`config.mk`:
```
export PLATFORM = asap7
export DESIGN_NAME = scratch_rom_arb
export DESIGN_NICKNAME = d
export VERILOG_FILES = /design/src/rtl/scratch_rom_arb.sv
export SDC_FILE = /design/constraint.sdc
export NUM_CORES = 1
export LEC_CHECK = 0
export BUFFER_PORTS_ARGS = -buffer_cell BUFx2_ASAP7_75t_R
export CAP_MARGIN = 20
export CORE_MARGIN = 2.5
export CORE_UTILIZATION = 58
export CORNER = TC
export CTS_BUF_LIST = BUFx16f_ASAP7_75t_R
export DETAILED_ROUTE_END_ITERATION = 6
export PLACE_DENSITY = 0.82
export SLEW_MARGIN = 20
export SYNTH_ARGS = -nofsm -noshare
export SYNTH_HDL_FRONTEND = slang
export SYNTH_SLANG_ARGS = --single-unit
```
`constraint.sdc`:
```
# times in ps, capacitances in fF
create_clock -name clk -period 750 [get_ports clk]
set_clock_uncertainty 15 [all_clocks]
set_input_delay 187.5 -clock clk [delete_from_list [all_inputs] [get_ports clk]]
set_output_delay 187.5 -clock clk [all_outputs]
set_load 5 [all_outputs]
```
`src/rtl/scratch_rom_arb.sv`:
```
// Purpose : N-channel SDRAM ROM read arbiter with a one-word tagged cache per channel.
// Latency : a hit shows ch_ok in the same cycle; a miss raises sdram_req one cycle later,
//           and ch_ok rises the cycle after data_rdy.
// Backpres: sdram_req is held with a stable sdram_addr until sdram_ack. Misses wait in
//           round-robin order. Nothing is issued while downloading is high.
//
// Ports:
//   clk, rst_n        system clock, asynchronous active-low reset
//   ch_cs, ch_addr    per-channel read strobe and word address (channel i at [i*AW +: AW])
//   ch_data, ch_ok    per-channel cached word (channel i at [i*DW +: DW]) and its hit flag
//   downloading       ROM download in progress: invalidates the caches and blocks requests
//   sdram_req/addr    read request to the SDRAM controller, held until sdram_ack
//   sdram_ack         controller accepted the request
//   data_rdy/read     returned read data
//   refresh_en        controller may refresh (arbiter idle and nothing to fetch)

module scratch_rom_arb #(
   parameter int CH = 4,
   parameter int AW = 22,
   parameter int DW = 32
) (
   input  logic             clk,
   input  logic             rst_n,
   input  logic [CH-1:0]    ch_cs,
   input  logic [CH*AW-1:0] ch_addr,
   output logic [CH*DW-1:0] ch_data,
   output logic [CH-1:0]    ch_ok,
   input  logic             downloading,
   output logic             sdram_req,
   output logic [AW-1:0]    sdram_addr,
   input  logic             sdram_ack,
   input  logic             data_rdy,
   input  logic [DW-1:0]    data_read,
   output logic             refresh_en
);

   localparam int GW = (CH > 1) ? $clog2(CH) : 1;

   typedef enum logic [1:0] {
      IDLE = 2'd0,
      REQ  = 2'd1,
      WAIT = 2'd2
   } state_t;

   state_t        state;
   logic [GW-1:0] grant;
   logic [GW-1:0] ptr;
   logic [GW-1:0] ptr_next;
   logic [AW-1:0] cur_addr;
   logic          dl_seen;
   logic          busy;

   logic [AW-1:0] tag    [CH];
   logic [DW-1:0] data_q [CH];
   logic [CH-1:0] valid;

   logic [CH-1:0] hit;
   logic [CH-1:0] miss;
   logic          any_miss;
   logic          found;
   logic [GW-1:0] winner;
   logic [AW-1:0] win_addr;

   assign busy = (state != IDLE);

   // Hit/miss per channel. A channel that is being served is not counted
   // as missing, so it cannot be granted twice for the same fetch. Hits
   // are suppressed while a download rewrites the ROM contents.
   always_comb begin
      hit  = '0;
      miss = '0;
      for (int i = 0; i < CH; i++) begin
         hit[i]  = ch_cs[i] & valid[i] & ~downloading &
                   (ch_addr[i*AW +: AW] == tag[i]);
         miss[i] = ch_cs[i] & ~hit[i] & ~(busy & (grant == GW'(i)));
      end
   end

   assign any_miss = |miss;
   assign ch_ok    = hit;

   // Round-robin pick: the first missing channel at or above ptr, wrapping.
   // The outer loop runs over search distance, so the closest one wins.
   always_comb begin
      found    = 1'b0;
      winner   = ptr;
      win_addr = '0;
      for (int k = 0; k < CH; k++) begin
         for (int j = 0; j < CH; j++) begin
            if (!found && miss[j] && (j == ((int'(ptr) + k) % CH))) begin
               found    = 1'b1;
               winner   = GW'(j);
               win_addr = ch_addr[j*AW +: AW];
            end
         end
      end
   end

   // The channel after the one just served becomes the head of the search.
   // With CH=1 this is always 0.
   assign ptr_next = (grant == GW'(CH - 1)) ? '0 : grant + 1'b1;

   // Refresh is allowed only when the arbiter is idle. That means either
   // there is nothing to fetch, or a download is blocking fetches anyway.
   assign refresh_en = (state == IDLE) & (downloading | ~any_miss);

   always_comb begin
      ch_data = '0;
      for (int i = 0; i < CH; i++) begin
         ch_data[i*DW +: DW] = data_q[i];
      end
   end

   always_ff @(posedge clk or negedge rst_n) begin
      if (!rst_n) begin
         state      <= IDLE;
         grant      <= '0;
         ptr        <= '0;
         cur_addr   <= '0;
         sdram_req  <= 1'b0;
         sdram_addr <= '0;
         dl_seen    <= 1'b0;
         valid      <= '0;
         for (int i = 0; i < CH; i++) begin
            tag[i]    <= '0;
            data_q[i] <= '0;
         end
      end else begin
         case (state)
            IDLE: begin
               if (!downloading && any_miss) begin
                  grant      <= winner;
                  cur_addr   <= win_addr;
                  sdram_addr <= win_addr;
                  sdram_req  <= 1'b1;
                  dl_seen    <= 1'b0;
                  state      <= REQ;
               end
            end
            REQ: begin
               if (sdram_ack) begin
                  sdram_req <= 1'b0;
                  state     <= WAIT;
               end
            end
            WAIT: begin
               if (data_rdy) begin
                  // The fill goes under the address that was captured at
                  // grant time, not the channel's current address. A download
                  // seen at any point in the fetch leaves the entry invalid.
                  for (int i = 0; i < CH; i++) begin
                     if (grant == GW'(i)) begin
                        tag[i]    <= cur_addr;
                        data_q[i] <= data_read;
                        if (!downloading && !dl_seen) begin
                           valid[i] <= 1'b1;
                        end
                     end
                  end
                  ptr   <= ptr_next;
                  state <= IDLE;
               end
            end
            default: begin
               sdram_req <= 1'b0;
               state     <= IDLE;
            end
         endcase

         if (downloading && busy) begin
            dl_seen <= 1'b1;
         end

         // Placed last so it overrides any fill landing in the same cycle.
         if (downloading) begin
            valid <= '0;
         end
      end
   end

endmodule

```
==> qor.csv, run 1 <==
stage,metric,value,unit
critical_path,nature of the critical path endpoint,output pin,
outcome,failing checks,slew limit,
cts,post-CTS setup buffers,0,
final_layout,Layout Nets,2110,
critical_path,worst setup path category,primary input to output pin,
synth,ys async rst share,1.00,
grt,first-pass GRT wire length,9120,um
final_layout,fin area,251,um2
floorplanning,Core Area,361,um2
cts,"Reg clk slew, reported paths",18,ps
cts,total clock sinks,250,
grt,vias in the first global route,14800,
cts,"Clk Latency, worst-skew pair",69,ps
cts,largest buffer count on any clock path,3,
detailed_routing,Via-to-Cell Ratio,8.07,
placement,Post-DP Area,245,um2
cts,Root Buffer,BUFx16f,
detailed_routing,final wirelength,6430,um
power_and_ir_drop,Pleak,192,nW
detailed_routing,Detailed Routing Iterations Pass 1,5,
placement,Port Buf Inserts,284,
power_and_ir_drop,maximum VDD drop,0.00279,V
detailed_routing,Final ANT Viol Nets,0,
cts,CTS tree,done,
synth,Synth Instances,1493,
synth,register bit count reported by yosys,250,
synth,Syn Area/Cell,0.143,um2
floorplanning,Die Width,24.2,um
sta,final setup fails,0,
final_layout,Area Overhead vs Synth,17.6,%
power_and_ir_drop,Power Density,8680,nW/um2
critical_path,"critical path fanouts, max",6,
outcome,outcome,"complete, but fails checks",
cts,post_cts resized,0,
synth,synthesized cell area,214,um2
placement,dpl hpwl,4640,um
critical_path,Worst EP arrival,502,ps
synth,"Seq/Total Area, Yosys",0.444,
critical_path,crit path launch type,primary input,
synth,YS warnings,1,
grt,gr usage total,0.124,
hold_path,Min-Delay Path Class,flip-flop to flip-flop,
sta,TNS Setup,0,ps
sta,Final min period,705,ps
final_layout,"commonest non-fill, non-tap cell in the layout",BUFx2,
critical_path,critical path data required time,548,ps
final_layout,ANT cells,0,
cts,total CTS buffers,15,
cts,htree depth,1,
final_layout,"commonest non-fill, non-tap cells in the layout","283 x BUFx2, 250 x DFFASRHQNx1, 250 x TIEHIx1",
detailed_routing,DRC Markers,0,
sta,Slew HR,-0.107,
cts,hold_buf cts,0,
synth,top_reg_cell synth,DFFASRHQNx1,
sta,fmax,1420,MHz
detailed_routing,Routed WL per cell,3.02,um
sta,Tcrit/Tclk final,0.940,
final_layout,filler cell count,1853,
synth,Yosys cell types,43,
flow_run,max-cap violation count,0,
sta,Slew Limit Fails,42,
detailed_routing,via count,17200,
sta,worst slew pin tran,354,ps
sta,Fin. Hold Viols,0,
detailed_routing,DR iter-0 viols,546,
final_layout,layout cell share with drive strength beyond 1,0.408,
floorplanning,IO Pins,285,
floorplanning,Die H,24.2,um
grt,largest net degree at the start of global routing,97,
placement,Placer Congestion,0.637,
sta,RSZ-0062 raised after global routing,false,
floorplanning,die area,585,um2
floorplanning,Rows,70,
floorplanning,Initial Util,0.591,
grt,grt ovf,0,
Yosys cell counts, types with 10 or more instances:
master	number	area share
OA21x2	117	0.056
OR4x2	16	0.0087
INVx1	166	0.034
OR4x1	30	0.014
AOI21x1	10	0.0055
AO22x1	60	0.037
AND4x1	15	0.0072
AO32x1	43	0.023
AND2x2	209	0.086
DFFASRHQNx1	250	0.44
OR5x1	10	0.0055
BUFx2	83	0.028
AND3x1	22	0.0090
AO21x1	159	0.065
NAND2x1	116	0.047
OA31x2	19	0.019
XNOR2x2	24	0.018
NOR2x1	16	0.0066
XOR2x2	56	0.042
AO22x2	11	0.0075
metal layers:
layer / global-route usage / wire length [um] / share of wire
M3: 0.244 / 2940 / 0.46
M5: 0.0428 / 372 / 0.058
M2: 0.260 / 1910 / 0.30
M7: 0 / 0 / 0
M4: 0.0649 / 1200 / 0.19
M6: 0.000724 / 5 / 0.00078
cells by family (layout without fill, tap and decap cells):
logic type,after synthesis,in the layout,synth area share
flip-flops,250,250,0.444
XOR/XNOR,80,80,0.0601
buffers and inverters,259,505,0.0680
AO/OA/AOI/OAI,440,440,0.228
other,1,250,0.000205
AND/OR/NAND/NOR,463,463,0.200
final cells by class:
type,count,area [um2],area share
Timing Repair Buffer,314,24.3,0.0968
Tap cell,140,4.08,0.0162
Tie cell,250,10.9,0.0435
Clock buffer,15,4.81,0.0191
Sequential cell,250,94.8,0.377
Clock inverter,9,0.700,0.00278
Multi-Input combinational cell,983,104,0.415
Inverter,167,7.36,0.0293
worst paths after layout:
| kind | startpoint | to | slack (ps) | depth (start not counted) |
|---|---|---|---|---|
| setup / recovery | ch_addr[12] | refresh_en | 45 | 10 |
| hold / removal | valid[1] | valid[1] | 47 | 1 |
| setup reg to reg | tag[84] | cur_addr[8] | 205 | 10 |
| hold reg to reg | valid[1] | valid[1] | 47 | 1 |
| max in group asynchronous | rst_n | cur_addr[16] | 385 | 2 |
| min in group asynchronous | rst_n | ch_data[115] | 105 | 1 |
per-stage QoR:
step / setup slack [ps] / util / instances / hold WS (ps) / power [W]
3_5_place_dp: 50.6 / 0.678 / 2098 / 46.4 / 0.00189
5_1_grt: 41.1 / 0.696 / 2128 / 47.8 / 0.00223
2_1_floorplan: 71.1 / - / 1742 / 40.3 / 0.00161
4_1_cts: 50.8 / 0.693 / 2122 / 46.7 / 0.00217
6_report: 45.0 / 0.696 / 2128 / 47.1 / 0.00218
3_3_place_gp: 52.2 / 0.677 / 2096 / 45.7 / 0.00188
flip-flops by register name, summed over array words and instances, names as in the netlist:
name,flops
cur_addr,22
grant,2
ptr,2
tag,88
sdram_req,1
valid,4
dl_seen,1
state,2
ch_data,128
report_power, final:
part	total [W]	leakage [nW]	switching (W)	internal (W)
logic	0.00114	140	0.000645	0.000500
clock network	0.000287	8.44	0.000143	0.000144
registers	0.000749	44.0	0.000110	0.000639
total	0.00218	192	0.000898	0.00128
worst max-delay path: stages:
cell and delay [ps]:
BUFx2 20, XNOR2x2 41, OR4x1 43, OR4x1 41, OR3x2 48, INVx5 11, OA21x2 23, AND2x2 23
OA211x2 30, BUFx2 30
Power figures use the tool's default switching activity.
==> inputs of run 2 (changes only) <==
- ABC_AREA: not set -> 1
- CORE_UTILIZATION: 58 -> 60
- PLACE_DENSITY: 0.82 -> 0.83
- SLEW_MARGIN: 20 -> not set
==> run 2 against run 1 <==
Effect of this change: the flow still finishes with violations (slew limit); flip-flop and latch count stayed put; first-iteration DRC count is 21% lower; sequential share of layout area shrank 8.5 points; hold slack improved by 6.6 ps; critical path depth rose by 9; sequential power up 19%; design area up 29%; routed wire length grew 27%; synthesized cell count up 50%; total power is 37% higher; clock-buffer cell count increased by 2; die area grew 24%; critical endpoint is now cur_addr[2].
==> qor.csv, run 2 <==
stage,metric,value,unit
outcome,outcome,"complete, but fails checks",
outcome,failing checks,slew limit,
floorplanning,Core Area,472,um2
grt,grt ovf,0,
grt,vias in the first global route,19500,
critical_path,worst setup path start,downloading,
placement,Port Buf Inserts,284,
cts,CTS tree,done,
power_and_ir_drop,internal power,0.00156,W
detailed_routing,Routed WL per cell,2.88,um
synth,Synth area leaders,"DFFASRHQNx1 33%, NOR2x1 13%, NOR3x1 9.6%",
cts,total clock sinks,250,
synth,Yosys cell types,36,
floorplanning,Die Width,26.9,um
cts,hold_buf cts,0,
synth,area share of the largest cell type after synthesis,0.329,
final_layout,layout cell share with drive strength beyond 1,0.222,
detailed_routing,DRT M2 WL,2310,um
power_and_ir_drop,clock share of power,0.109,
detailed_routing,Final ANT Viol Nets,0,
critical_path,nature of the critical path endpoint,flip-flop,
cts,post-CTS setup buffers,0,
synth,top_reg_cell synth,DFFASRHQNx1,
critical_path,R2R Setup Slk,122,ps
power_and_ir_drop,Logic pwr share,0.592,
power_and_ir_drop,maximum VDD drop,0.00554,V
critical_path,worst setup path category,primary input to flip-flop,
critical_path,critical path data required time,795,ps
grt,largest net degree at the start of global routing,94,
cts,post_cts resized,0,
cts,total CTS buffers,16,
sta,Slew HR,-0.123,
detailed_routing,DRC Markers,0,
grt,first-pass GRT wire length,11900,um
final_layout,Area Overhead vs Synth,12.4,%
synth,YS warnings,1,
floorplanning,Initial Util,0.611,
power_and_ir_drop,Pleak,209,nW
final_layout,Layout Nets,2803,
sta,Final min period,693,ps
cts,largest buffer count on any clock path,3,
floorplanning,die area,725,um2
final_layout,fin area,324,um2
synth,Synth Instances,2242,
critical_path,"critical path fanouts, max",24,
critical_path,crit path launch type,primary input,
final_layout,final core occ,0.686,
power_and_ir_drop,Sw Share,0.479,
synth,Yosys top cell by area,DFFASRHQNx1,
critical_path,Worst EP arrival,738,ps
final_layout,max reg flops,128,
critical_path,r2r endpoint,cur_addr[2],
critical_path,Crit Reg-Reg Startpoint,state[0],
cts,htree depth,1,
grt,gr usage total,0.130,
sta,RSZ-0062 raised after global routing,false,
synth,Post-synth top cells,"441 x NOR2x1, 306 x INVx1, 250 x DFFASRHQNx1, 229 x AO21x1, 216 x NAND2x1",
detailed_routing,Via-to-Cell Ratio,7.59,
placement,Placer Congestion,0.615,
synth,most frequent cell after synthesis,NOR2x1,
synth,"Seq/Total Area, Yosys",0.329,
critical_path,R2R depth,16,
floorplanning,Rows,80,
final_layout,"commonest non-fill, non-tap cells in the layout","441 x NOR2x1, 307 x INVx1, 283 x BUFx2",
sta,final setup fails,0,
detailed_routing,final wirelength,8190,um
critical_path,crit path to,cur_addr[2],
flow_run,max-cap violation count,0,
synth,ys async rst share,1.00,
final_layout,"commonest non-fill, non-tap cell in the layout",NOR2x1,
sta,Fin. Hold Viols,0,
sta,Final Hold Slack,53.7,ps
detailed_routing,Detailed Routing Iterations Pass 1,4,
placement,Post-DP Area,317,um2
detailed_routing,M3 routed WL,3800,um
detailed_routing,via count,21600,
power_and_ir_drop,Power Density,9220,nW/um2
hold_path,Min-Delay Path Class,flip-flop to flip-flop,
floorplanning,IO Pins,285,
final_layout,ANT cells,0,
power_and_ir_drop,Sw Pwr,0.00143,W
synth,Syn Area/Cell,0.129,um2
sta,Slew Limit Fails,35,
cts,Root Buffer,BUFx16f,
sta,worst slew pin tran,359,ps
sta,TNS Setup,0,ps
placement,dpl hpwl,6380,um
power_and_ir_drop,total power,0.00299,W
power_and_ir_drop,sequential share of power,0.299,
floorplanning,Die H,26.9,um
detailed_routing,M4 WL,1640,um
cts,"Clk Latency, worst-skew pair",73,ps
synth,synthesized cell area,288,um2
cts,"Reg clk slew, reported paths",17,ps
detailed_routing,DR iter-0 viols,434,
sta,Tcrit/Tclk final,0.924,
synth,register bit count reported by yosys,250,
sta,fmax,1440,MHz
run 2: changes by cell type after synthesis, moves of 70 or more:
cell	change
AND2x2	-124
AO21x1	+70
INVx1	+140
NAND2x1	+100
NAND3x1	+91
NOR2x1	+425
NOR3x1	+168
OA21x2	-109
run 2: worst min-delay path by stage:
| stage | startpoint | endpoint | slack [ps] | cells past startpoint |
|---|---|---|---|---|
| finish | sdram_req | sdram_req | 54 | 2 |
| global route | sdram_req | sdram_req | 56 | 2 |
| CTS | sdram_req | sdram_req | 53 | 2 |
| detailed placement | sdram_req | sdram_req | 54 | 2 |
| global placement | sdram_req | sdram_req | 53 | 2 |
| floorplan | cur_addr[10] | cur_addr[10] | 54 | 2 |
run 2: per-stage QoR:
step	std cells	worst slack (ps)
after floorplan	2491	108
after global placement	2816	12.0
after detailed placement	2816	0.530
after CTS	2844	72.8
after global routing	2844	41.5
final	2844	56.8
run 2: cell type report:
class,count,area [um2]
clock inverter,11,1.90
inverter,307,13.5
clock buffer,17,5.45
tap,160,4.67
fill,2365,148
tie,250,10.9
sequential,250,94.8
timing repair buffer,332,25.7
multi-input combinational,1517,167
run 2: worst max-delay path, stage by stage:
cell	delay (ps)
BUFx2	30
INVx3	21
NAND3x2	25
INVx1	14
NAND2x1	16
NOR2x1	14
NAND2x1	16
OAI21x1	15
BUFx3	58
NOR2x1	52
NOR3x2	33
NAND3x2	25
NOR3x1	24
BUFx3	36
NAND3x2	27
NOR2x2	50
BUFx6f	41
AOI22x1	21
AOI21x1	15
run 2: cells by family (layout without fill, tap and decap cells):
kind of cell           count (synthesis)  count (layout)  synth area share
AND/OR/NAND/NOR                     1070            1070             0.399
other                                  1             250          0.000152
AO/OA/AOI/OAI                        325             325             0.113
buffers and inverters                474             667            0.0915
flip-flops                           250             250             0.329
XOR/XNOR                             122             122            0.0679
run 2: power by group through the flow:
stage	Combinational [W]	Clock (W)	Sequential, W
2_1_floorplan	0.00143	0	0.000868
3_3_place_gp	0.00173	0	0.000895
3_5_place_dp	0.00175	0	0.000897
4_1_cts	0.00176	0.000326	0.000892
5_1_grt	0.00183	0.000337	0.000905
6_report	0.00177	0.000327	0.000893
run 2: per-layer routing:
metal | track usage | share of wire
M2 | 0.264 | 0.28
M3 | 0.256 | 0.46
M4 | 0.0764 | 0.20
M5 | 0.0434 | 0.053
M6 | 0 | 0.00073
M7 | 0 | 0
==> inputs of run 3 (changes only) <==
- clock period: 750 -> 800 ps (I/O delays scaled with it)
==> run 3 against run 2 <==
Effect of this change: the flow now finishes without violations; routed wire length grew 0.40%; clock power shrank 9.5%; final cell count fell by 0.35%; global-route usage rose by 0.11 points; clock-buffer cell count unchanged; largest power group unchanged.
==> qor.csv, run 3 (synthesis gave the netlist of run 2 again) <==
stage,metric,value,unit
cts,total clock sinks,250,
sta,Tcrit/Tclk final,0.865,
cts,largest buffer count on any clock path,3,
final_layout,max reg flops,128,
floorplanning,Core Area,472,um2
hold_path,Min-Delay Path Class,flip-flop to flip-flop,
floorplanning,IO Pins,285,
final_layout,Multi-input gate area,167,um2
floorplanning,Die Width,26.9,um
power_and_ir_drop,Pleak,207,nW
critical_path,worst setup path category,primary input to output pin,
floorplanning,die area,725,um2
sta,worst slew pin tran,257,ps
critical_path,crit path launch type,primary input,
cts,"Reg clk slew, reported paths",15,ps
grt,grt ovf,0,
cts,post-CTS setup buffers,0,
critical_path,CP cell instances,"BUFx2, NOR2x1, AND3x1, NAND2x1, NOR2x1, AOI21x1, NOR2x1, AOI21x1, NOR2x1, BUFx2",
critical_path,nature of the critical path endpoint,output pin,
placement,dpl hpwl,6360,um
sta,TNS Setup,0,ps
final_layout,"commonest non-fill, non-tap cells in the layout","441 x NOR2x1, 308 x INVx1, 283 x BUFx2",
critical_path,Worst EP arrival,477,ps
detailed_routing,DRC Markers,0,
final_layout,Area Overhead vs Synth,11.9,%
final_layout,Layout Nets,2794,
final_layout,final core occ,0.683,
floorplanning,Die H,26.9,um
power_and_ir_drop,maximum VDD drop,0.00520,V
sta,Final min period,692,ps
grt,gr usage total,0.131,
grt,largest net degree at the start of global routing,88,
critical_path,slowest cell on the critical path,NOR2x1,
power_and_ir_drop,Power Density,8650,nW/um2
sta,fmax,1440,MHz
critical_path,"critical path fanouts, max",7,
cts,Root Buffer,BUFx16f,
critical_path,CP top delay family,simple AND/OR/NAND/NOR gates,
detailed_routing,final wirelength,8220,um
floorplanning,Initial Util,0.611,
final_layout,ANT cells,0,
sta,final setup fails,0,
detailed_routing,Final ANT Viol Nets,0,
detailed_routing,Detailed Routing Iterations Pass 1,4,
outcome,outcome,"finished, final reports clean",
sta,Slew HR,0.197,
placement,Port Buf Inserts,284,
cts,"Clk Latency, worst-skew pair",73,ps
final_layout,"commonest non-fill, non-tap cell in the layout",NOR2x1,
critical_path,critical path data required time,585,ps
grt,first-pass GRT wire length,11900,um
final_layout,filler cell count,2319,
critical_path,slowest cell delay on critical path,39,ps
sta,Fin. Hold Viols,0,
grt,vias in the first global route,19700,
detailed_routing,DR iter-0 viols,461,
flow_run,max-cap violation count,0,
sta,Slew Limit Fails,0,
cts,total CTS buffers,16,
placement,Placer Congestion,0.620,
cts,CTS tree,done,
final_layout,layout cell share with drive strength beyond 1,0.218,
cts,htree depth,1,
detailed_routing,Via-to-Cell Ratio,7.59,
floorplanning,Rows,80,
critical_path,Critical path buffers and inverters,2,
sta,RSZ-0062 raised after global routing,false,
critical_path,"most used cell, CP",NOR2x1,
cts,hold_buf cts,0,
cts,post_cts resized,0,
detailed_routing,Routed WL per cell,2.90,um
final_layout,FF/Latch Area,94.8,um2
detailed_routing,via count,21500,
-- run 3: cell count changes in the layout (fill, tap and decap cells not counted) --
cell,before,now
INVx3,4,1
BUFx10,1,2
INVx1,307,308
INVx2,1,4
CKINVDCx10,2,0
INVx4,1,0
BUFx6f,12,8
BUFx3,36,30
CKINVDCx5p33,1,2
-- run 3: worst paths after layout --
kind	cells after the start	from	slack, ps	endpoint
max	10	downloading	108	refresh_en
max in group asynchronous	2	rst_n	475	ch_data[71]
min in group asynchronous	1	rst_n	110	ch_data[106]
min reg2reg	2	cur_addr[13]	56	cur_addr[13]
min	2	cur_addr[13]	56	cur_addr[13]
max reg2reg	16	tag[13]	185	cur_addr[4]
-- run 3: power by group --
part	total, W	switching (W)	leakage, nW	internal (W)
Combinational	0.00166	0.00101	151	0.000647
Clock	0.000296	0.000144	9.57	0.000152
Sequential	0.000840	0.000186	46.4	0.000654
-- run 3: layer usage --
layer	GRT usage	vias to the layer above	wire, um
M1	-	7604	-
M4	0.0733	264	1580
M2	0.268	11600	2360
M5	0.0365	14	389
M6	0	4	2
M3	0.265	2003	3880
M7	0	-	0
-- run 3: worst register-to-register path, stage by stage, from the launching register on --
cell and delay, ps:
DFFASRHQNx1 84, XOR2x2 42, NAND2x1 16, NOR2x1 13, NAND2x1 15, NOR2x1 15, AOI21x1 32, AOI22x1 29
NAND3x2 60, NOR3x2 39, NAND3x2 27, NOR3x1 33, NAND2x1 40, NOR2x1 71, AND2x2 49, NOR3x1 16
AOI21x1 11
-- run 3: stage by stage --
stage | hold slack, ps | cell area, um2 | std cells | power [W] | setup WS, ps
global placement | 53.3 | 316 | 2807 | 0.00246 | 61.8
finish | 55.9 | 323 | 2834 | 0.00279 | 108
CTS | 54.4 | 323 | 2834 | 0.00278 | 115
floorplan | 54.2 | 299 | 2491 | 0.00215 | 146
detailed placement | 54.7 | 316 | 2807 | 0.00249 | 50.9
global route | 56.5 | 323 | 2834 | 0.00287 | 98.1
-- run 3: layout make-up --
type                            count  share of cell area
Tap cell                          160              0.0145
Timing Repair Buffer              323              0.0769
Clock inverter                     10             0.00443
Inverter                          307              0.0417
Tie cell                          250              0.0339
Multi-Input combinational cell   1517               0.518
Clock buffer                       17              0.0169
Sequential cell                   250               0.294
